This run uses the ASAP7 PDK with modified .lib files. The gates' delay, capacitance and power values were changed, so the results differ from those of the original ASAP7. The other PDK files (.lef, .gds, wire RC) are unchanged.

`config.mk`:
```
export PLATFORM = asap7
export DESIGN_NAME = grid_ram_arbiter
export DESIGN_NICKNAME = d
export VERILOG_FILES = /design/src/rtl/grid_ram_arbiter.sv
export SDC_FILE = /design/constraint.sdc
export NUM_CORES = 1
export LEC_CHECK = 0
export BC_NLDM_LIB_FILES = /design/modified/asap7sc7p5t_AO_RVT_FF_nldm_211120.lib /design/modified/asap7sc7p5t_INVBUF_RVT_FF_nldm_220122.lib /design/modified/asap7sc7p5t_OA_RVT_FF_nldm_211120.lib /design/modified/asap7sc7p5t_SIMPLE_RVT_FF_nldm_211120.lib /design/modified/asap7sc7p5t_SEQ_RVT_FF_nldm_220123.lib
export BUFFER_PORTS_ARGS = -buffer_cell BUFx4_ASAP7_75t_R
export CAP_MARGIN = 20
export CORE_MARGIN = 1.5
export CORE_UTILIZATION = 40
export CORNER = BC
export CTS_BUF_LIST = BUFx8_ASAP7_75t_R
export CTS_CLUSTER_DIAMETER = 15
export DETAILED_ROUTE_END_ITERATION = 10
export PLACE_DENSITY_LB_ADDON = 0.3
export SYNTH_ARGS = -nofsm -noshare
export SYNTH_HDL_FRONTEND = slang
export SYNTH_SLANG_ARGS = --single-unit
```
`constraint.sdc`:
```
# times in ps, capacitances in fF
create_clock -name clk -period 559 [get_ports clk]
set_input_delay 55.9 -clock clk [delete_from_list [all_inputs] [get_ports clk]]
set_output_delay 55.9 -clock clk [all_outputs]
set_load 1 [all_outputs]
```
`src/rtl/grid_ram_arbiter.sv`:
```
// Write-port arbiter and clear-sweep engine for the 16-cell VGA colour RAM.
// Optional build macro VBLANK_ONLY_EN restricts grants and sweep writes to vertical blanking.
module grid_ram_arbiter #(
  parameter int AW    = 4,
  parameter int DW    = 3,
  parameter int CELLS = 16
) (
  input  logic          clk,
  input  logic          rst,
  input  logic          a_req,
  input  logic [AW-1:0] a_addr,
  input  logic [DW-1:0] a_data,
  output logic          a_ack,
  input  logic          b_req,
  input  logic [AW-1:0] b_addr,
  input  logic [DW-1:0] b_data,
  output logic          b_ack,
  input  logic          clr_start,
  input  logic [DW-1:0] clr_color,
  output logic          clr_busy,
  output logic          clr_done,
  input  logic          vblank,
  output logic [AW-1:0] ram_addr,
  output logic [DW-1:0] ram_data,
  output logic          ram_we,
  output logic          wr_err
);

  typedef enum logic [1:0] {IDLE, WR_A, WR_B, CLEAR} state_t;

  localparam logic [AW:0] LIMIT = (AW+1)'(CELLS);

  state_t        state_q;
  logic          last_b_q;   // 1: B was granted last, so A wins the next tie
  logic [AW:0]   cnt_q;
  logic [DW-1:0] color_q;
  logic [AW-1:0] ram_addr_q;
  logic [DW-1:0] ram_data_q;
  logic          ram_we_q;
  logic          a_ack_q;
  logic          b_ack_q;
  logic          wr_err_q;
  logic          clr_busy_q;
  logic          clr_done_q;

  logic          go;
`ifdef VBLANK_ONLY_EN
  assign go = vblank;
`else
  logic unused_vblank;
  assign go            = 1'b1;
  assign unused_vblank = vblank;
`endif

  logic          pick_b;
  logic [AW-1:0] sel_addr;
  logic [DW-1:0] sel_data;
  logic          sel_ok;

  // NOTE: every always_comb output gets a value before any condition, so no latch is inferred.
  always_comb begin
    pick_b   = b_req && (!a_req || !last_b_q);
    sel_addr = pick_b ? b_addr : a_addr;
    sel_data = pick_b ? b_data : a_data;
    sel_ok   = ({1'b0, sel_addr} < LIMIT);
  end

  // NOTE: sequential state uses non-blocking assignments only; pulse outputs default low each cycle.
  always_ff @(posedge clk) begin
    if (!rst) begin
      state_q    <= IDLE;
      last_b_q   <= 1'b1;
      cnt_q      <= '0;
      color_q    <= '0;
      ram_addr_q <= '0;
      ram_data_q <= '0;
      ram_we_q   <= 1'b0;
      a_ack_q    <= 1'b0;
      b_ack_q    <= 1'b0;
      wr_err_q   <= 1'b0;
      clr_busy_q <= 1'b0;
      clr_done_q <= 1'b0;
    end else begin
      ram_we_q   <= 1'b0;
      a_ack_q    <= 1'b0;
      b_ack_q    <= 1'b0;
      wr_err_q   <= 1'b0;
      clr_done_q <= 1'b0;
      case (state_q)
        IDLE: begin
          if (clr_start) begin
            color_q    <= clr_color;
            clr_busy_q <= 1'b1;
            state_q    <= CLEAR;
            if (go) begin
              ram_we_q   <= 1'b1;
              ram_addr_q <= '0;
              ram_data_q <= clr_color;
              cnt_q      <= (AW+1)'(1);
              clr_done_q <= (CELLS == 1);
            end else begin
              cnt_q <= '0;
            end
          end else if (go && (a_req || b_req)) begin
            ram_addr_q <= sel_addr;
            ram_data_q <= sel_data;
            ram_we_q   <= sel_ok;
            wr_err_q   <= !sel_ok;
            a_ack_q    <= !pick_b;
            b_ack_q    <= pick_b;
            state_q    <= pick_b ? WR_B : WR_A;
          end
        end
        WR_A: begin
          last_b_q <= 1'b0;
          state_q  <= IDLE;
        end
        WR_B: begin
          last_b_q <= 1'b1;
          state_q  <= IDLE;
        end
        CLEAR: begin
          // The counter holds the next cell to write; reaching LIMIT means the last write is done.
          if (cnt_q == LIMIT) begin
            clr_busy_q <= 1'b0;
            cnt_q      <= '0;
            state_q    <= IDLE;
          end else if (go) begin
            ram_we_q   <= 1'b1;
            ram_addr_q <= cnt_q[AW-1:0];
            ram_data_q <= color_q;
            cnt_q      <= cnt_q + 1'b1;
            clr_done_q <= (cnt_q == LIMIT - 1'b1);
          end
        end
        default: state_q <= IDLE;
      endcase
    end
  end

  assign ram_addr = ram_addr_q;
  assign ram_data = ram_data_q;
  assign ram_we   = ram_we_q;
  assign a_ack    = a_ack_q;
  assign b_ack    = b_ack_q;
  assign wr_err   = wr_err_q;
  assign clr_busy = clr_busy_q;
  assign clr_done = clr_done_q;

endmodule

```
`asap7_excerpts/config.mk`:
```
# From asap7/config.mk (excerpt)
# A value set with ?= is a default, which the design's own settings replace.
export DONT_USE_CELLS          = *x1p*_ASAP7* *xp*_ASAP7*
export DONT_USE_CELLS          += SDF* ICG*
export PLACE_DENSITY ?= 0.60
export MIN_ROUTING_LAYER       ?= M2
export MIN_CLK_ROUTING_LAYER   ?= M4
export MAX_ROUTING_LAYER       ?= M7
```
`asap7_excerpts/tech.lef`:
```
# From asap7/lef/asap7_tech_1x_201209.lef (excerpt)
LAYER M2
  TYPE ROUTING ;
  DIRECTION HORIZONTAL ;
  WIDTH 0.018 ;
  PITCH 0.045 0.036 ;
END M2
LAYER M3
  TYPE ROUTING ;
  DIRECTION VERTICAL ;
  PITCH 0.036 ;
  WIDTH 0.018 ;
END M3
LAYER M4
  TYPE ROUTING ;
  DIRECTION HORIZONTAL ;
  PITCH 0.048 ;
  WIDTH 0.024 ;
END M4
LAYER M5
  TYPE ROUTING ;
  DIRECTION VERTICAL ;
  PITCH 0.048 ;
  WIDTH 0.024 ;
END M5
LAYER M6
  TYPE ROUTING ;
  DIRECTION HORIZONTAL ;
  PITCH 0.064 ;
  WIDTH 0.032 ;
END M6
LAYER M7
  TYPE ROUTING ;
  DIRECTION VERTICAL ;
  PITCH 0.064 ;
  WIDTH 0.032 ;
  TYPE ROUTING ;
  DIRECTION VERTICAL ;
END M7
# From asap7/lef/asap7sc7p5t_28_R_1x_220121a.lef (excerpt)
SITE asap7sc7p5t
  CLASS CORE ;
  SIZE 0.054 BY 0.270 ;
END asap7sc7p5t
```
`asap7_excerpts/setRC.tcl`:
```
# From asap7/setRC.tcl (excerpt)
# Resistance in kohm and capacitance in fF, per um of wire. Final timing uses extracted values instead.
set_layer_rc -layer M2 -resistance 4.62311E-02 -capacitance 1.84542E-01
set_layer_rc -layer M3 -resistance 3.63251E-02 -capacitance 1.53955E-01
set_layer_rc -layer M4 -resistance 2.03083E-02 -capacitance 1.89434E-01
set_layer_rc -layer M5 -resistance 1.93005E-02 -capacitance 1.71593E-01
set_layer_rc -layer M6 -resistance 1.18619E-02 -capacitance 1.76146E-01
set_layer_rc -layer M7 -resistance 1.25311E-02 -capacitance 1.47030E-01
set_wire_rc -signal -resistance 3.23151E-02 -capacitance 1.73323E-01
set_wire_rc -clock -resistance 5.13971E-02 -capacitance 1.44549E-01
```
`asap7_excerpts/modified/cells.lib`:
```
/* modified .lib (not the original values) */
/* Excerpt of the modified library that the flow read. It holds, for a selection of cell families,
   the type with the most instances after synthesis of the first run. Some cells of the worst setup
   path after synthesis of the first run are included. Delay tables are given for some arcs of that
   path, cut to the rows and columns near its slews and loads. Where several tables fit an arc's
   edges, the slowest sets its delay; tables that set no delay on this path are left out. Further
   tables are examples, with their first few index points only. All files have the units and
   conditions of the first. Everything else is left out. */
/* /design/modified/asap7sc7p5t_AO_RVT_FF_nldm_211120.lib (modified) */
library (asap7sc7p5t_AO_RVT_FF_nldm_211120) {
  delay_model : table_lookup;
  capacitive_load_unit (1,ff);
  leakage_power_unit : "1pW";
  time_unit : "1ps";
  voltage_unit : "1V";
  nom_voltage : 0.77;
  lu_table_template (delay_template_7x7_x1) {
    variable_1 : input_net_transition;
    variable_2 : total_output_net_capacitance;
  }
  power_lut_template (power_template_7x7_x1) {
    variable_1 : input_transition_time;
    variable_2 : total_output_net_capacitance;
  }
  cell (AO21x1_ASAP7_75t_R) {
    area : 0.08748;
    leakage_power () {
      value : 51.6695;
    }
    pin (Y) {
      direction : output;
      function : "(A1 * A2) + (B)";
      max_capacitance : 46.08;
      internal_power () {
        related_pin : "B";
        when : "(!A1 * !A2)";
        rise_power (power_template_7x7_x1) {
          index_1 ("5, 10");
          index_2 ("0.72, 1.44");
          values ( \
            "0.107124, 0.112164", \
            "0.101981, 0.106127" \
          );
        }
      }
    }
    pin (A1) {
      direction : input;
      capacitance : 0.700609;
      rise_capacitance : 0.700609;
      fall_capacitance : 0.691105;
    }
    pin (A2) {
      direction : input;
      capacitance : 0.716615;
      rise_capacitance : 0.716615;
      fall_capacitance : 0.716421;
    }
    pin (B) {
      direction : input;
      capacitance : 0.716943;
      rise_capacitance : 0.708304;
      fall_capacitance : 0.716943;
    }
  }
  cell (AOI21x1_ASAP7_75t_R) {
    area : 0.11664;
    pin (Y) {
      direction : output;
      function : "(!A1 * !B) + (!A2 * !B)";
      max_capacitance : 23.04;
      timing () {
        related_pin : "B";
        timing_sense : negative_unate;
        timing_type : combinational;
        when : "(A1 * !A2)";
        cell_rise (delay_template_7x7_x1) {
          index_1 ("5, 10, 20");
          index_2 ("2.88, 5.76");
          values ( \
            "13.3613, 20.775", \
            "14.8459, 22.296", \
            "18.0606, 25.5442" \
          );
        }
      }
    }
    pin (A1) {
      direction : input;
      capacitance : 1.40096;
      rise_capacitance : 1.38231;
      fall_capacitance : 1.40096;
    }
    pin (A2) {
      direction : input;
      capacitance : 1.23144;
      rise_capacitance : 1.23039;
      fall_capacitance : 1.23144;
    }
    pin (B) {
      direction : input;
      capacitance : 1.40303;
      rise_capacitance : 1.40303;
      fall_capacitance : 1.40022;
    }
  }
}
/* /design/modified/asap7sc7p5t_INVBUF_RVT_FF_nldm_220122.lib (modified) */
library (asap7sc7p5t_INVBUF_RVT_FF_nldm_211120) {
  lu_table_template (delay_template_7x7_x1) {
    variable_1 : input_net_transition;
    variable_2 : total_output_net_capacitance;
  }
  cell (BUFx2_ASAP7_75t_R) {
    area : 0.0729;
    leakage_power () {
      value : 49.5778;
    }
    pin (Y) {
      direction : output;
      function : "A";
      max_capacitance : 92.16;
    }
    pin (A) {
      direction : input;
      capacitance : 0.68091;
      rise_capacitance : 0.68091;
      fall_capacitance : 0.680513;
    }
  }
  cell (BUFx6f_ASAP7_75t_R) {
    area : 0.1458;
    pin (Y) {
      direction : output;
      function : "A";
      max_capacitance : 184.32;
      timing () {
        related_pin : "A";
        timing_sense : positive_unate;
        timing_type : combinational;
        cell_fall (delay_template_7x7_x1) {
          index_1 ("10, 20, 40");
          index_2 ("5.76, 11.52");
          values ( \
            "16.4825, 19.5195", \
            "19.8932, 22.8745", \
            "24.849, 27.9686" \
          );
        }
      }
    }
    pin (A) {
      direction : input;
      capacitance : 1.57313;
      rise_capacitance : 1.57313;
      fall_capacitance : 1.56895;
    }
  }
  cell (INVx1_ASAP7_75t_R) {
    area : 0.04374;
    leakage_power () {
      value : 22.179;
    }
    pin (Y) {
      direction : output;
      function : "!A";
      max_capacitance : 46.08;
      timing () {
        related_pin : "A";
        timing_sense : negative_unate;
        timing_type : combinational;
        cell_rise (delay_template_7x7_x1) {
          index_1 ("5, 10");
          index_2 ("0.72, 1.44, 2.88");
          values ( \
            "7.05284, 9.73459, 14.9859", \
            "9.05991, 12.0182, 17.2458" \
          );
        }
      }
    }
    pin (A) {
      direction : input;
      capacitance : 0.615344;
      rise_capacitance : 0.61531;
      fall_capacitance : 0.615344;
    }
  }
}
/* /design/modified/asap7sc7p5t_OA_RVT_FF_nldm_211120.lib (modified) */
library (asap7sc7p5t_OA_RVT_FF_nldm_211120) {
  lu_table_template (delay_template_7x7_x1) {
    variable_1 : input_net_transition;
    variable_2 : total_output_net_capacitance;
  }
  power_lut_template (power_template_7x7_x1) {
    variable_1 : input_transition_time;
    variable_2 : total_output_net_capacitance;
  }
  cell (OA211x2_ASAP7_75t_R) {
    area : 0.11664;
    leakage_power () {
      value : 83.5012;
    }
    pin (Y) {
      direction : output;
      function : "(A1 * B * C) + (A2 * B * C)";
      max_capacitance : 92.16;
      timing () {
        related_pin : "B";
        timing_sense : positive_unate;
        timing_type : combinational;
        when : "(A1 * !A2 * C)";
        cell_rise (delay_template_7x7_x1) {
          index_1 ("5, 10, 20");
          index_2 ("1.44, 2.88");
          values ( \
            "30.9772, 35.4315", \
            "32.5573, 37.0101", \
            "35.8667, 40.3203" \
          );
        }
      }
      internal_power () {
        related_pin : "C";
        when : "(!A1 * A2 * B)";
        rise_power (power_template_7x7_x1) {
          index_1 ("5, 10, 20");
          index_2 ("1.44, 2.88, 5.76");
          values ( \
            "0.261221, 0.26805, 0.27856", \
            "0.258798, 0.265396, 0.275997", \
            "0.255792, 0.261365, 0.264616" \
          );
        }
      }
    }
    pin (A1) {
      direction : input;
      capacitance : 0.487049;
      rise_capacitance : 0.482975;
      fall_capacitance : 0.487049;
    }
    pin (A2) {
      direction : input;
      capacitance : 0.513377;
      rise_capacitance : 0.51306;
      fall_capacitance : 0.513377;
    }
    pin (B) {
      direction : input;
      capacitance : 0.393315;
      rise_capacitance : 0.393315;
      fall_capacitance : 0.387262;
    }
    pin (C) {
      direction : input;
      capacitance : 0.402535;
      rise_capacitance : 0.402535;
      fall_capacitance : 0.395228;
    }
  }
}
/* /design/modified/asap7sc7p5t_SIMPLE_RVT_FF_nldm_211120.lib (modified) */
library (asap7sc7p5t_SIMPLE_RVT_FF_nldm_250407) {
  lu_table_template (delay_template_7x7) {
    variable_1 : input_net_transition;
    variable_2 : total_output_net_capacitance;
  }
  cell (AND3x1_ASAP7_75t_R) {
    area : 0.08748;
    cell_leakage_power : 27.0826;
    leakage_power () {
      value : 27.0826;
    }
    pin (Y) {
      direction : output;
      function : "(A * B * C)";
      max_capacitance : 46.08;
      timing () {
        related_pin : "A";
        timing_sense : positive_unate;
        timing_type : combinational;
        cell_rise (delay_template_7x7) {
          index_1 ("5, 10");
          index_2 ("0.72, 1.44, 2.88");
          values ( \
            "16.1947, 18.8268, 23.3212", \
            "17.4858, 20.1032, 24.5907" \
          );
        }
      }
    }
    pin (A) {
      direction : input;
      capacitance : 0.783986;
      rise_capacitance : 0.782906;
      fall_capacitance : 0.783986;
    }
    pin (B) {
      direction : input;
      capacitance : 0.734936;
      rise_capacitance : 0.734936;
      fall_capacitance : 0.721531;
    }
    pin (C) {
      direction : input;
      capacitance : 0.7745;
      rise_capacitance : 0.7745;
      fall_capacitance : 0.760174;
    }
  }
  cell (MAJx2_ASAP7_75t_R) {
    area : 0.13122;
    cell_leakage_power : 66.1915;
    leakage_power () {
      value : 66.1915;
    }
    pin (Y) {
      direction : output;
      function : "(A * B) + (A * C) + (B * C)";
      max_capacitance : 92.16;
      timing () {
        related_pin : "A";
        timing_sense : positive_unate;
        timing_type : combinational;
        cell_rise (delay_template_7x7) {
          index_1 ("5, 10, 20");
          index_2 ("1.44, 2.88, 5.76");
          values ( \
            "27.798, 32.0988, 39.456", \
            "30.214, 34.5081, 41.8474", \
            "34.9931, 39.2744, 46.5967" \
          );
        }
      }
    }
    pin (A) {
      direction : input;
      capacitance : 0.811909;
      rise_capacitance : 0.811909;
      fall_capacitance : 0.811533;
    }
    pin (B) {
      direction : input;
      capacitance : 1.53836;
      rise_capacitance : 1.52477;
      fall_capacitance : 1.53836;
    }
    pin (C) {
      direction : input;
      capacitance : 1.32478;
      rise_capacitance : 1.32165;
      fall_capacitance : 1.32478;
    }
  }
  cell (NAND2x1_ASAP7_75t_R) {
    area : 0.08748;
    cell_leakage_power : 29.2091;
    leakage_power () {
      value : 29.2091;
    }
    pin (Y) {
      direction : output;
      function : "(!A) + (!B)";
      max_capacitance : 46.08;
      timing () {
        related_pin : "B";
        timing_sense : negative_unate;
        timing_type : combinational;
        cell_rise (delay_template_7x7) {
          index_1 ("10, 20");
          index_2 ("0.72, 1.44");
          values ( \
            "9.28661, 11.8005", \
            "11.955, 15.2796" \
          );
        }
      }
    }
    pin (A) {
      direction : input;
      capacitance : 0.960292;
      rise_capacitance : 0.960292;
      fall_capacitance : 0.930326;
    }
    pin (B) {
      direction : input;
      capacitance : 0.961689;
      rise_capacitance : 0.960257;
      fall_capacitance : 0.961689;
    }
  }
  cell (NOR2x1_ASAP7_75t_R) {
    area : 0.08748;
    cell_leakage_power : 29.8174;
    leakage_power () {
      value : 29.8174;
    }
    pin (Y) {
      direction : output;
      function : "(!A * !B)";
      max_capacitance : 46.08;
      timing () {
        related_pin : "A";
        timing_sense : negative_unate;
        timing_type : combinational;
        cell_rise (delay_template_7x7) {
          index_1 ("5, 10, 20");
          index_2 ("0.72, 1.44");
          values ( \
            "9.6102, 12.2858", \
            "11.3364, 14.0974", \
            "13.5603, 16.8522" \
          );
        }
      }
    }
    pin (A) {
      direction : input;
      capacitance : 1.14391;
      rise_capacitance : 1.10539;
      fall_capacitance : 1.14391;
    }
    pin (B) {
      direction : input;
      capacitance : 1.1594;
      rise_capacitance : 1.1594;
      fall_capacitance : 1.15734;
    }
  }
  cell (OR2x6_ASAP7_75t_R) {
    area : 0.17496;
    pin (Y) {
      direction : output;
      function : "(A) + (B)";
      max_capacitance : 184.32;
      timing () {
        related_pin : "A";
        timing_sense : positive_unate;
        timing_type : combinational;
        cell_fall (delay_template_7x7) {
          index_1 ("40, 80");
          index_2 ("2.88, 5.76, 11.52");
          values ( \
            "38.6341, 41.4747, 46.0876", \
            "48.7368, 51.6911, 56.4639" \
          );
        }
      }
    }
    pin (A) {
      direction : input;
      capacitance : 1.10183;
      rise_capacitance : 1.10183;
      fall_capacitance : 1.10093;
    }
    pin (B) {
      direction : input;
      capacitance : 1.09713;
      rise_capacitance : 1.07254;
      fall_capacitance : 1.09713;
    }
  }
  cell (OR3x1_ASAP7_75t_R) {
    area : 0.08748;
    cell_leakage_power : 43.684;
    leakage_power () {
      value : 43.684;
    }
    pin (Y) {
      direction : output;
      function : "(A) + (B) + (C)";
      max_capacitance : 46.08;
    }
    pin (A) {
      direction : input;
      capacitance : 0.647158;
      rise_capacitance : 0.647158;
      fall_capacitance : 0.645942;
    }
    pin (B) {
      direction : input;
      capacitance : 0.607055;
      rise_capacitance : 0.595445;
      fall_capacitance : 0.607055;
    }
    pin (C) {
      direction : input;
      capacitance : 0.639805;
      rise_capacitance : 0.626831;
      fall_capacitance : 0.639805;
    }
  }
  cell (TIELOx1_ASAP7_75t_R) {
    area : 0.04374;
    cell_leakage_power : 0.595898;
    leakage_power () {
      value : 0.595898;
    }
    pin (L) {
      direction : output;
      function : "0";
    }
  }
}
/* /design/modified/asap7sc7p5t_SEQ_RVT_FF_nldm_220123.lib (modified) */
library (asap7sc7p5t_SEQ_RVT_FF_nldm_220123) {
  lu_table_template (delay_template_7x7) {
    variable_1 : input_net_transition;
    variable_2 : total_output_net_capacitance;
  }
  power_lut_template (passive_power_template_7x1) {
    variable_1 : input_transition_time;
  }
  cell (DFFHQNx1_ASAP7_75t_R) {
    area : 0.2916;
    leakage_power () {
      value : 79.8699;
    }
    pin (QN) {
      direction : output;
      function : "IQN";
      max_capacitance : 46.08;
      timing () {
        related_pin : "CLK";
        timing_sense : non_unate;
        timing_type : rising_edge;
        cell_fall (delay_template_7x7) {
          index_1 ("5, 10, 20");
          index_2 ("1.44, 2.88, 5.76, 11.52");
          values ( \
            "52.9677, 61.5169, 74.6297, 96.5006", \
            "55.2293, 63.7806, 76.8919, 98.741", \
            "59.249, 67.7913, 80.9069, 102.801" \
          );
        }
      }
    }
    pin (CLK) {
      direction : input;
      capacitance : 0.464589;
      rise_capacitance : 0.46053;
      fall_capacitance : 0.464589;
      internal_power () {
        when : "(!D * !QN)";
        fall_power (passive_power_template_7x1) {
          index_1 ("5, 10");
          values ( \
            "0.883225, 0.876096" \
          );
        }
      }
    }
    pin (D) {
      direction : input;
      capacitance : 0.553001;
      rise_capacitance : 0.553001;
      fall_capacitance : 0.551138;
    }
    ff (IQN,IQNN) {
      clocked_on : "CLK";
      next_state : "!D";
    }
  }
}
```
Results with the modified .lib:
**The excerpt's cells in the synthesized netlist of the first run**

Instances and area:

| cell | number | total area (µm²) |
|---|---|---|
| INVx1 | 25 | 1.094 |
| DFFHQNx1 | 23 | 6.707 |
| OA211x2 | 16 | 1.866 |
| AO21x1 | 13 | 1.137 |
| NAND2x1 | 11 | 0.962 |
| AND3x1 | 10 | 0.875 |
| BUFx2 | 6 | 0.437 |
| AOI21x1 | 4 | 0.467 |
| OR3x1 | 3 | 0.262 |
| OR2x6 | 1 | 0.175 |
| BUFx6f | 1 | 0.146 |
| MAJx2 | 1 | 0.131 |
| NOR2x1 | 1 | 0.087 |
| TIELOx1 | 1 | 0.044 |
| types not in the excerpt (14) | 34 | 3.616 |
| total | 150 | 18.006 |

**Cell delays on the worst setup path before layout of the first run**

OpenSTA, ideal clock, no wires.

- Path kind: register to register
- Clock arrival at the launching flip-flop: 0.0 ps

Arc by arc:

| cell | arc | transitions | input transition (ps) | load (fF) | arc delay (ps) | arrival at the output (ps) |
|---|---|---|---|---|---|---|
| DFFHQNx1 | CLK -> QN | rise -> fall | 0.0 | 4.38 | 66.1 | 66.1 |
| OR2x6 | A -> Y | fall -> fall | 47.0 | 3.92 | 41.4 | 107.5 |
| AOI21x1 | B -> Y | fall -> rise | 14.1 | 4.91 | 21.4 | 129.0 |
| AOI21x1 | B -> Y | rise -> fall | 34.3 | 4.68 | 20.8 | 149.8 |
| BUFx6f | A -> Y | fall -> fall | 26.8 | 8.19 | 22.8 | 172.6 |
| NAND2x1 | B -> Y | fall -> rise | 12.0 | 0.39 | 8.6 | 181.3 |
| OA211x2 | B -> Y | rise -> rise | 14.7 | 0.55 | 31.4 | 212.6 |

- Arrival: 212.6 ps
- Required time: 536.9 ps
- Slack: 324.3 ps

Results with the modified .lib:
==> results of run 1 <==
per-stage QoR:
stage                util  power, mW  area (um2)  worst slack, ps
CTS                 0.525      0.190        22.8              317
finish              0.525      0.189        22.8              316
floorplan               -      0.139        18.0              324
detailed placement  0.511      0.153        22.2              309
global placement    0.511      0.152        22.2              311
global route        0.525      0.195        22.8              306
cell families after synthesis:
logic type / Yosys count / synth area share
adder cells (fa/ha/maj): 1 / 0.00729
other: 1 / 0.00243
AO/OA/AOI/OAI: 47 / 0.290
AND/OR/NAND/NOR: 43 / 0.224
flip-flops: 23 / 0.372
buffers and inverters: 35 / 0.104
worst max path at each step:
stage                     from     endpoint  slack, ps  depth (start not counted)
detailed placement  state_q[1]  ram_data[0]        309                          5
finish              state_q[1]  ram_data[1]        316                          5
floorplan           state_q[1]  ram_data[0]        324                          6
global route        state_q[1]  ram_data[2]        306                          5
global placement    state_q[1]  ram_data[0]        311                          5
CTS                 state_q[1]  ram_data[2]        317                          5
synthesized netlist by cell type:
cell type / instances
AND2x2_ASAP7_75t_R: 8
AND2x4_ASAP7_75t_R: 1
AND3x1_ASAP7_75t_R: 10
AND4x1_ASAP7_75t_R: 2
AND4x2_ASAP7_75t_R: 1
AND5x1_ASAP7_75t_R: 1
AO21x1_ASAP7_75t_R: 13
AO21x2_ASAP7_75t_R: 1
AO221x1_ASAP7_75t_R: 7
AO32x1_ASAP7_75t_R: 1
AOI21x1_ASAP7_75t_R: 4
BUFx2_ASAP7_75t_R: 6
BUFx6f_ASAP7_75t_R: 1
DFFHQNx1_ASAP7_75t_R: 23
INVx1_ASAP7_75t_R: 25
INVx2_ASAP7_75t_R: 2
INVx3_ASAP7_75t_R: 1
MAJx2_ASAP7_75t_R: 1
NAND2x1_ASAP7_75t_R: 11
NOR2x1_ASAP7_75t_R: 1
OA211x2_ASAP7_75t_R: 16
OA21x2_ASAP7_75t_R: 5
OR2x2_ASAP7_75t_R: 2
OR2x4_ASAP7_75t_R: 1
OR2x6_ASAP7_75t_R: 1
OR3x1_ASAP7_75t_R: 3
OR4x1_ASAP7_75t_R: 1
TIELOx1_ASAP7_75t_R: 1
flip-flops by register name, summed over array words and instances, names as in the netlist:
| signal | flops |
|---|---|
| a_ack | 1 |
| clr_done | 1 |
| state_q | 2 |
| ram_addr | 4 |
| color_q | 3 |
| ram_data | 3 |
| ram_we | 1 |
| cnt_q | 5 |
| last_b_q | 1 |
| b_ack | 1 |
| clr_busy | 1 |
where the power goes:
group	leakage [nW]	internal, mW	switching, mW
logic	5.78	0.0319	0.0246
registers	1.96	0.0882	0.00550
clock network	0.271	0.0199	0.0191
total	8.01	0.140	0.0491
routing by layer:
layer  track usage  routed length [um]  vias up
M1               -                   -      576
M2           0.118                 167      699
M3          0.0939                 164       87
M4          0.0201                  36       14
M5          0.0174                  11        0
M6               0                   0        0
M7               0                   0        -
final cells by class:
cell class | instances | area share
timing repair buffer | 33 | 0.148
multi-input combinational | 91 | 0.413
tap | 48 | 0.0615
clock inverter | 1 | 0.00192
clock buffer | 3 | 0.0231
inverter | 28 | 0.0564
tie | 1 | 0.00192
sequential | 23 | 0.295
worst register-to-register path, stage by stage, from the launching register on:
cell and delay [ps]:
DFFHQNx1_ASAP7_75t_R 73, OR2x6_ASAP7_75t_R 44, AOI21x1_ASAP7_75t_R 24, AOI21x1_ASAP7_75t_R 38, NAND2x1_ASAP7_75t_R 20, OA211x2_ASAP7_75t_R 33
==> parameters.txt, run 1 <==
Parameter                              Value

CTS
  Buffer depth of the longest clock path ... 2
  Clock slew at the register clock pins of the worst setup and hold paths ... 13 ps
  Clock insertion delay at the later pin of the skew report ... 38 ps
  Cts bufs inserted ... 3
  Clock root buffer ... BUFx8_ASAP7_75t_R
  Number of levels in the clock H-tree ... 1
  Setup Fix Bufs, Post-CTS ... 0
  Number of clock sinks seen by CTS ... 23
  CTS-repair resized insts ... 0
  TritonCTS clock tree ... built
  Count of hold-fix buffers inserted at cts ... 0

Critical path
  Critical path's top delay family ... compound AO/OA/AOI/OAI gates
  Worst Setup Start Kind ... flop
  Cell mode on critical path ... AOI21x1_ASAP7_75t_R
  Start of the worst register-to-register path ... state_q[1]
  Delay of the slowest critical-path stage ... 73 ps
  Peak fanout along the critical path ... 14
  Depth of the worst register-to-register path ... 5
  Worst setup path class ... reg2reg
  Data required time at the worst endpoint ... 586 ps
  Crit Reg-Reg Endpoint ... ram_data[1]
  Cell Chain, Critical Path ... OR2x6 -> AOI21x1 -> AOI21x1 -> NAND2x1 -> OA211x2
  Critical path's slowest cell ... DFFHQNx1_ASAP7_75t_R
  Reg-to-reg setup timing slack ... 316 ps
  Combined buffer and inverter count along the critical path ... 0
  Sort of element at the end of the critical path ... flop
  Data arrival time of the worst path ... 271 ps

Timing
  Smallest hold slack ... 37.0 ps
  Tcrit/Tclk final ... 0.435
  Setup repair after global routing missed its margin ... no
  Number of endpoints with negative hold slack in the final report ... 0
  Min Clock Period, post-route ... 243 ps
  Total negative slack ... 0 ps
  Maximum frequency from static timing analysis ... 4.11 GHz
  Final number of setup-violating endpoints ... 0
  Final-report max-slew violation count ... 0
  Max-Slew Margin vs Limit ... 0.660
  Slew at the pin closest to its max-slew limit ... 109 ps
  Worst setup skew after layout ... 1.35 ps

Power and ir drop
  LEAKAGE ... 8.01 nW
  Maximum ir drop on the vdd rail ... 0.00157 V
  Power density over the cells ... 8310 nW/um2

Yosys
  Count of distinct cell types in the synthesized netlist ... 28
  Netlist area before placement ... 18.0 um2
  Net Count, Synth ... 173
  Share of the yosys chip area belonging to registers ... 0.372
  Gate Count Post-Synth ... 150
  Synthesized area per cell ... 0.120 um2
  Yosys top cell area share ... 0.372
  Dominant cell type by area after synthesis ... DFFHQNx1_ASAP7_75t_R
  Flop and latch count out of synthesis ... 23
  Area contributors post-synth ... DFFHQNx1_ASAP7_75t_R (37%), OA211x2_ASAP7_75t_R (10%), AO21x1_ASAP7_75t_R (6.3%)
  Number of synthesis warnings ... 1

Detailed routing
  Router iterations before antenna repair ... 3
  Number of nets still failing antenna checks after routing ... 0
  Drt drc ... 0
  Routed len/inst ... 1.66 um
  Overall via count from detail_route ... 1,376
  Detailed router's first-iteration violation count ... 52
  Vias/cell ... 6.04
  Post-detailed-routing wire length ... 379 um

Die
  Floorplan die width ... 9.71 um
  Site row count ... 24
  Starting density of the core ... 0.415
  Number of ports placed on the die boundary ... 36
  Die footprint ... 94.3 um2
  Height of the chip ... 9.71 um
  Core Area ... 43.4 um2

Run
  Number of max-capacitance violations reported ... 0

Global routing
  First-pass GRT wire length ... 643 um
  Total grt overflow ... 0
  Pin count of the biggest net entering global routing ... 23
  Vias in the first global route ... 1,374
  Overall global routing resource usage ... 0.0512

Final layout
  Final Net Count ... 204
  Area of the multi-input gates ... 9.39 um2
  Sequential cell area ... 6.71 um2
  Commonest non-fill, non-tap cell in the layout ... BUFx4_ASAP7_75t_R
  Most frequent cells in the layout ... BUFx4_ASAP7_75t_R (33), INVx1_ASAP7_75t_R (26), DFFHQNx1_ASAP7_75t_R (23)
  Filler cell count in the final layout ... 231
  Final instance count without filler cells ... 228
  Ratio of cells with drive above 1 in the final layout ... 0.422
  Layout area overhead ... 26.4%
  Count of antenna diodes in the layout ... 0

Status
  Result of the run ... finished clean

Hold path
  HP Start ... b_req
  Tightest Hold Check Type ... in2reg
  Worst-case hold path end point ... b_ack
  Worst Hold Path Cells ... 2

Placed design
  Count of placed standard cells including taps ... 224
  Half-perimeter wire length of the detailed placement result ... 299 um
  Number of port buffers ... 33
  Gpl congestion ... 0.508
Note: power is estimated with default switching activity, not from simulation.
==> run 2, diff against run 1 <==
- ABC_AREA: not set -> 1
- clock period: 559 -> 230 ps (I/O delays scaled with it)
Results with the modified .lib:
==> run 2 against run 1 <==
Core utilization grew 1.9 points. Critical endpoint is now ram_addr[3]. Final cell count grew 14%. Synthesized area grew 12%.
==> parameters.txt, run 2 <==
Parameter                              Value

Yosys
  Area contributors post-synth ... DFFHQNx1_ASAP7_75t_R (33%), AOI21x1_ASAP7_75t_R (14%), NAND2x1_ASAP7_75t_R (13%) (was DFFHQNx1_ASAP7_75t_R (37%), OA211x2_ASAP7_75t_R (10%), AO21x1_ASAP7_75t_R (6.3%))
  Flop and latch count out of synthesis ... 23 (unchanged)
  Commonest register cell after synthesis ... DFFHQNx1_ASAP7_75t_R (unchanged)
  Synthesized area per cell ... 0.119 um2 (was 0.120 um2)
  Count of distinct cell types in the synthesized netlist ... 23 (was 28)
  Cell types with the highest counts after synthesis ... NAND2x1_ASAP7_75t_R (31), INVx1_ASAP7_75t_R (28), AOI21x1_ASAP7_75t_R (25), DFFHQNx1_ASAP7_75t_R (23), AND2x2_ASAP7_75t_R (13) (was INVx1_ASAP7_75t_R (25), DFFHQNx1_ASAP7_75t_R (23), OA211x2_ASAP7_75t_R (16), AO21x1_ASAP7_75t_R (13), NAND2x1_ASAP7_75t_R (11))
  Ys async rst share ... 0 (unchanged)
  Net Count, Synth ... 193 (was 173)
  Dominant cell type by area after synthesis ... DFFHQNx1_ASAP7_75t_R (unchanged)
  Share of the yosys chip area belonging to registers ... 0.332 (was 0.372)
  Yosys top cell area share ... 0.332 (was 0.372)
  Number of synthesis warnings ... 1 (unchanged)
  Netlist area before placement ... 20.2 um2 (was 18.0 um2)
  Gate Count Post-Synth ... 170 (was 150)
  Most frequent cell after synthesis ... NAND2x1_ASAP7_75t_R (was INVx1_ASAP7_75t_R)

Timing
  Slew at the pin closest to its max-slew limit ... 73.1 ps (was 109 ps)
  Final-report max-slew violation count ... 0 (unchanged)
  Setup repair after global routing missed its margin ... no (unchanged)
  Number of endpoints with negative hold slack in the final report ... 0 (unchanged)
  Min Clock Period, post-route ... 215 ps (was 243 ps)
  Maximum frequency from static timing analysis ... 4.64 GHz (was 4.11 GHz)
  Tcrit/Tclk final ... 0.937 (was 0.435)
  Final number of setup-violating endpoints ... 0 (unchanged)
  Worst setup skew after layout ... 1.79 ps (was 1.35 ps)
  Max-Slew Margin vs Limit ... 0.771 (was 0.660)

Critical path
  Cell mode on critical path ... AND2x2_ASAP7_75t_R (was AOI21x1_ASAP7_75t_R)
  Depth of the worst register-to-register path ... 5 (unchanged)
  Cell Chain, Critical Path ... AND2x2 -> INVx1 -> AOI21x1 -> NAND3x1 -> AND2x2 (was OR2x6 -> AOI21x1 -> AOI21x1 -> NAND2x1 -> OA211x2)
  Sort of element at the end of the critical path ... flop (unchanged)
  Combined buffer and inverter count along the critical path ... 1 (was 0)
  Worst Setup Start Kind ... flop (unchanged)
  Crit Reg-Reg Endpoint ... ram_addr[3] (was ram_data[1])
  Data arrival time of the worst path ... 244 ps (was 271 ps)
  Peak fanout along the critical path ... 8 (was 14)
  Worst setup path class ... reg2reg (unchanged)
  Start of the worst register-to-register path ... state_q[1] (unchanged)
  Critical path's slowest cell ... DFFHQNx2_ASAP7_75t_R (was DFFHQNx1_ASAP7_75t_R)
  Reg-to-reg setup timing slack ... 15 ps (was 316 ps)
  Delay of the slowest critical-path stage ... 78 ps (was 73 ps)
  Data required time at the worst endpoint ... 258 ps (was 586 ps)
  Critical path's top delay family ... flip-flops (was compound AO/OA/AOI/OAI gates)

Power and ir drop
  LEAKAGE ... 8.59 nW (was 8.01 nW)
  Power density over the cells ... 17,900 nW/um2 (was 8310 nW/um2)
  Maximum ir drop on the vdd rail ... 0.00380 V (was 0.00157 V)

CTS
  Cts bufs inserted ... 3 (unchanged)
  Number of clock sinks seen by CTS ... 23 (unchanged)
  Clock slew at the register clock pins of the worst setup and hold paths ... 14 ps (was 13 ps)
  Clock root buffer ... BUFx8_ASAP7_75t_R (unchanged)
  TritonCTS clock tree ... built (unchanged)
  Number of levels in the clock H-tree ... 1 (unchanged)
  Buffer depth of the longest clock path ... 2 (unchanged)
  Clock insertion delay at the later pin of the skew report ... 38 ps (about the same)
  Setup Fix Bufs, Post-CTS ... 0 (unchanged)

Final layout
  Filler cell count in the final layout ... 269 (was 231)
  Largest register FFs ... 5 (unchanged)
  Count of antenna diodes in the layout ... 0 (unchanged)
  Final Net Count ... 234 (was 204)
  Sequential cell area ... 6.72 um2 (was 6.71 um2)
  Area of the multi-input gates ... 11.7 um2 (was 9.39 um2)
  Most frequent cells in the layout ... BUFx4_ASAP7_75t_R (33), NAND2x1_ASAP7_75t_R (31), INVx1_ASAP7_75t_R (27) (was BUFx4_ASAP7_75t_R (33), INVx1_ASAP7_75t_R (26), DFFHQNx1_ASAP7_75t_R (23))
  Layout area overhead ... 28.4% (was 26.4%)
  Post-Route Utilization ... 0.544 (was 0.525)
  Largest register by flop count ... cnt_q (unchanged)
  Final instance count without filler cells ... 260 (was 228)
  Ratio of cells with drive above 1 in the final layout ... 0.329 (was 0.422)
  Commonest non-fill, non-tap cell in the layout ... BUFx4_ASAP7_75t_R (unchanged)

Status
  Result of the run ... finished clean (unchanged)

Hold path
  Worst Hold Path Cells ... 2 (unchanged)
  Worst-case hold path end point ... color_q[0] (was b_ack)
  Tightest Hold Check Type ... in2reg (unchanged)
  HP Start ... clr_color[0] (was b_req)

Global routing
  Total grt overflow ... 0 (unchanged)
  Overall global routing resource usage ... 0.0465 (was 0.0512)
  Pin count of the biggest net entering global routing ... 16 (was 23)
  First-pass GRT wire length ... 615 um (was 643 um)
  Vias in the first global route ... 1,431 (was 1,374)

Die
  Height of the chip ... 10.1 um (was 9.71 um)
  Site row count ... 25 (was 24)
  Die footprint ... 102 um2 (was 94.3 um2)
  Starting density of the core ... 0.423 (was 0.415)
  Number of ports placed on the die boundary ... 36 (unchanged)
  Core Area ... 47.7 um2 (was 43.4 um2)
  Floorplan die width ... 10.1 um (was 9.71 um)

Run
  Number of max-capacitance violations reported ... 0 (unchanged)

Detailed routing
  Drt drc ... 0 (unchanged)
  Routed len/inst ... 1.39 um (was 1.66 um)
  Overall via count from detail_route ... 1,426 (was 1,376)
  Number of nets still failing antenna checks after routing ... 0 (unchanged)
  Vias/cell ... 5.48 (was 6.04)
  Post-detailed-routing wire length ... 361 um (was 379 um)
  Detailed router's first-iteration violation count ... 16 (was 52)
  Router iterations before antenna repair ... 2 (was 3)

Placed design
  Gpl congestion ... 0.498 (was 0.508)
  Number of port buffers ... 33 (unchanged)
  Half-perimeter wire length of the detailed placement result ... 308 um (was 299 um)
  Count of placed standard cells including taps ... 255 (was 224)
[run 2: power by group]
| part | leakage (nW) | total [mW] | switching [mW] | internal (mW) |
|---|---|---|---|---|
| Clock | 0.282 | 0.0961 | 0.0474 | 0.0487 |
| Combinational | 6.32 | 0.143 | 0.0770 | 0.0665 |
| Sequential | 1.98 | 0.226 | 0.0120 | 0.214 |
[run 2: cell families after synthesis]
logic type,synth area share
xor gates and xnor gates,0.00794
AOI/OAI and AO/OA,0.247
buffers and inverters,0.0866
DFF,0.332
and+or+nand+nor,0.318
other,0.00216
adders and majority gates,0.00649
[run 2: how the worst max path moves through the flow]
stage,start,to,slack (ps),cells past startpoint
CTS,state_q[0],ram_addr[3],4,6
detailed placement,state_q[0],ram_addr[3],-3,6
finish,state_q[1],ram_addr[3],15,5
floorplan,state_q[1],ram_addr[0],-2,6
global placement,state_q[0],ram_addr[3],2,6
global route,state_q[0],ram_addr[3],8,5
[run 2: cell type report]
| cell class | instances | share of cell area |
|---|---|---|
| multi-input combinational | 112 | 0.451 |
| sequential | 23 | 0.259 |
| timing repair buffer | 42 | 0.162 |
| tap | 50 | 0.0562 |
| inverter | 28 | 0.0478 |
| clock buffer | 3 | 0.0202 |
| clock inverter | 1 | 0.00225 |
| tie | 1 | 0.00169 |
[run 2: through the flow]
| step | hold slack [ps] | area, um2 | worst slack (ps) | power [mW] | TNS, ps |
|---|---|---|---|---|---|
| 2_1_floorplan | 32.4 | 20.2 | -1.59 | 0.340 | -6.07 |
| 4_1_cts | 9.11 | 25.9 | 3.52 | 0.470 | 0 |
| 3_3_place_gp | 39.6 | 25.3 | 2.42 | 0.376 | 0 |
| 6_report | 9.48 | 26.0 | 14.5 | 0.465 | 0 |
| 3_5_place_dp | 39.8 | 25.3 | -3.15 | 0.377 | -9.59 |
| 5_1_grt | 9.13 | 26.0 | 7.69 | 0.480 | 0 |
[run 2: layer usage]
layer	routed length [um]	track usage	vias up
M1	-	-	624
M2	157	0.105	728
M3	156	0.0856	60
M4	35	0.0210	14
M5	12	0.0163	0
M6	0	0	0
M7	0	0	-
[run 2: timing repair]
item	CTS	global route
hold endpoints to repair	1	0
hold buffers	1	0
setup endpoints to repair	0	4
resized for setup	0	1
==> run 3, diff against run 2 <==
- CORE_UTILIZATION: 40 -> 30
Results with the modified .lib:
==> run 3 against run 2 <==
Sequential share of layout area is 0.40 points lower. First-iteration DRC count is 38% higher. Critical path depth is 1 higher. Wire length is 5.0% higher. Final cell count is 3.8% higher. Final area is 1.6% higher. Sequential power hardly changed. Largest cell class unchanged.
==> parameters.txt, run 3 (synthesis gave the netlist of run 2 again) <==
Parameter                              Value

Global routing
  Vias in the first global route ... 1,387 (was 1,431)
  First-pass GRT wire length ... 611 um (was 615 um)
  Pin count of the biggest net entering global routing ... 16 (unchanged)
  Overall global routing resource usage ... 0.0379 (was 0.0465)
  Total grt overflow ... 0 (unchanged)

Placed design
  Number of port buffers ... 33 (unchanged)
  Gpl congestion ... 0.490 (was 0.498)
  Instance area at placement ... 25.7 um2 (was 25.3 um2)
  Half-perimeter wire length of the detailed placement result ... 320 um (was 308 um)
  Worst slack after detailed placement ... -12.6 ps (was -3.15 ps)
  Count of placed standard cells including taps ... 265 (was 255)

Critical path
  Cell Chain, Critical Path ... NOR2x2 -> BUFx3 -> INVx2 -> NAND2x1 -> NAND3x1 -> AND2x2 (was AND2x2 -> INVx1 -> AOI21x1 -> NAND3x1 -> AND2x2)
  Delay of the slowest critical-path stage ... 74 ps (was 78 ps)
  Sort of element at the end of the critical path ... flop (unchanged)
  Worst setup path class ... reg2reg (unchanged)
  Critical path's slowest cell ... DFFHQNx1_ASAP7_75t_R (was DFFHQNx2_ASAP7_75t_R)
  Worst Setup Start Kind ... flop (unchanged)
  Critical path's top delay family ... flip-flops (unchanged)
  Data arrival time of the worst path ... 248 ps (was 244 ps)
  Start of the worst register-to-register path ... state_q[0] (was state_q[1])
  Depth of the worst register-to-register path ... 6 (was 5)
  Data required time at the worst endpoint ... 259 ps (was 258 ps)
  Combined buffer and inverter count along the critical path ... 2 (was 1)
  Crit path from ... state_q[0] (was state_q[1])
  Critical Path Stages ... 6 (was 5)
  Peak fanout along the critical path ... 15 (was 8)
  Reg-to-reg setup timing slack ... 11 ps (was 15 ps)
  Critical Path Sink ... ram_addr[3] (unchanged)
  Crit Reg-Reg Endpoint ... ram_addr[3] (unchanged)

Detailed routing
  Overall via count from detail_route ... 1,381 (was 1,426)
  Drt drc ... 0 (unchanged)
  Vias/cell ... 5.11 (was 5.48)
  Routed length on M3 ... 173 um (was 156 um)
  Router iterations before antenna repair ... 2 (unchanged)
  Routed len/inst ... 1.40 um (was 1.39 um)
  Post-detailed-routing wire length ... 379 um (was 361 um)
  Number of nets still failing antenna checks after routing ... 0 (unchanged)
  M4 wirelength from detailed routing ... 26 um (was 35 um)
  Detailed router's first-iteration violation count ... 22 (was 16)
  Wire length the detailed router placed on M2 ... 162 um (was 157 um)
  Top routing layer in use ... M5 (unchanged)

Timing
  Maximum frequency from static timing analysis ... 4.56 GHz (was 4.64 GHz)
  Slew at the pin closest to its max-slew limit ... 66.7 ps (was 73.1 ps)
  Number of endpoints with negative hold slack in the final report ... 0 (unchanged)
  Setup repair after global routing missed its margin ... no (unchanged)
  Worst path setup slack after routing ... 10.7 ps (was 14.5 ps)
  Final number of setup-violating endpoints ... 0 (unchanged)
  Tcrit/Tclk final ... 0.954 (was 0.937)
  Worst setup skew after layout ... 1.44 ps (was 1.79 ps)
  Min Clock Period, post-route ... 219 ps (was 215 ps)
  Final-report max-slew violation count ... 0 (unchanged)
  Max-Slew Margin vs Limit ... 0.792 (was 0.771)
  Total negative slack ... 0 ps (unchanged)
  Smallest hold slack ... 10.0 ps (was 9.48 ps)

Final layout
  Commonest non-fill, non-tap cell in the layout ... BUFx4_ASAP7_75t_R (unchanged)
  Final Net Count ... 236 (was 234)
  Largest register by flop count ... cnt_q (unchanged)
  Filler cell count in the final layout ... 332 (was 269)
  Final instance count without filler cells ... 270 (was 260)
  Layout area overhead ... 30.4% (was 28.4%)
  Post-Route Utilization ... 0.413 (was 0.544)
  Ratio of cells with drive above 1 in the final layout ... 0.335 (was 0.329)
  Post-route standard cell area excluding fillers ... 26.4 um2 (was 26.0 um2)
  Count of antenna diodes in the layout ... 0 (unchanged)
  Most frequent cells in the layout ... BUFx4_ASAP7_75t_R (33), NAND2x1_ASAP7_75t_R (31), INVx1_ASAP7_75t_R (27) (unchanged)
  Largest register FFs ... 5 (unchanged)

CTS
  TritonCTS clock tree ... built (unchanged)
  Cts bufs inserted ... 3 (unchanged)
  Buffer depth of the longest clock path ... 2 (unchanged)
  Clock insertion delay at the later pin of the skew report ... 38 ps (about the same)
  Setup Fix Bufs, Post-CTS ... 0 (unchanged)
  Clock slew at the register clock pins of the worst setup and hold paths ... 13 ps (was 14 ps)
  Clock root buffer ... BUFx8_ASAP7_75t_R (unchanged)
  Number of clock sinks seen by CTS ... 23 (unchanged)
  Number of levels in the clock H-tree ... 1 (unchanged)

Die
  Height of the chip ... 11.2 um (was 10.1 um)
  Number of ports placed on the die boundary ... 36 (unchanged)
  Die footprint ... 126 um2 (was 102 um2)
  Site row count ... 29 (was 25)
  Floorplan die width ... 11.2 um (was 10.1 um)
  Starting density of the core ... 0.317 (was 0.423)
  Core Area ... 63.8 um2 (was 47.7 um2)

Power and ir drop
  Total Power ... 0.469 mW (was 0.465 mW)
  LEAKAGE ... 8.67 nW (was 8.59 nW)
  Maximum ir drop on the vdd rail ... 0.00426 V (was 0.00380 V)
  Power density over the cells ... 17,800 nW/um2 (was 17,900 nW/um2)

Run
  Number of max-capacitance violations reported ... 0 (unchanged)

Hold path
  HP Start ... clr_color[0] (unchanged)
  Tightest Hold Check Type ... in2reg (unchanged)

Status
  Result of the run ... finished clean (unchanged)
[run 3: changes by cell type in the layout (fill, tap and decap cells not counted)]
cell / before / now
BUFx3_ASAP7_75t_R: 7 / 9
[run 3: worst min-delay path by stage]
stage,to,slack [ps],cells after the start
3_5_place_dp,last_b_q,41,2
5_1_grt,color_q[0],10,2
6_report,color_q[0],10,2
4_1_cts,color_q[0],9,2
3_3_place_gp,last_b_q,40,2
2_1_floorplan,color_q[0],32,1
[run 3: repair_timing]
action | 4_1_cts | 5_1_grt
endpoints found under the setup margin | 4 | 0
hold buffers | 1 | 0
resized for setup | 1 | 0
endpoints found under the hold margin | 1 | 0
[run 3: final cells by class]
cell class,instances,area (um2),share of cell area
clock buffer,3,0.525,0.0199
clock inverter,1,0.0583,0.00221
inverter,28,1.24,0.0470
multi-input combinational,112,11.7,0.444
sequential,23,6.72,0.255
tap,58,1.69,0.0642
tie,1,0.0437,0.00166
timing repair buffer,44,4.37,0.166
[run 3: worst register-to-register path, delay by kind of cell, from the launching register on]
kind | cells | stage delay (ps)
simple gates | 4 | 69
flops | 1 | 74
buf+inv | 2 | 67
[run 3: where the power goes]
group | internal [mW] | total [mW] | leakage, nW | switching (mW)
registers | 0.214 | 0.225 | 1.98 | 0.0115
clock network | 0.0487 | 0.0959 | 0.282 | 0.0472
logic | 0.0690 | 0.148 | 6.41 | 0.0786
total | 0.332 | 0.469 | 8.67 | 0.137
[run 3: metal layers]
metal	up-vias	GRT usage
M3	46	0.0739
M2	683	0.0817
M5	0	0.0140
M7	-	0
M6	0	0
M1	628	-
M4	24	0.0145
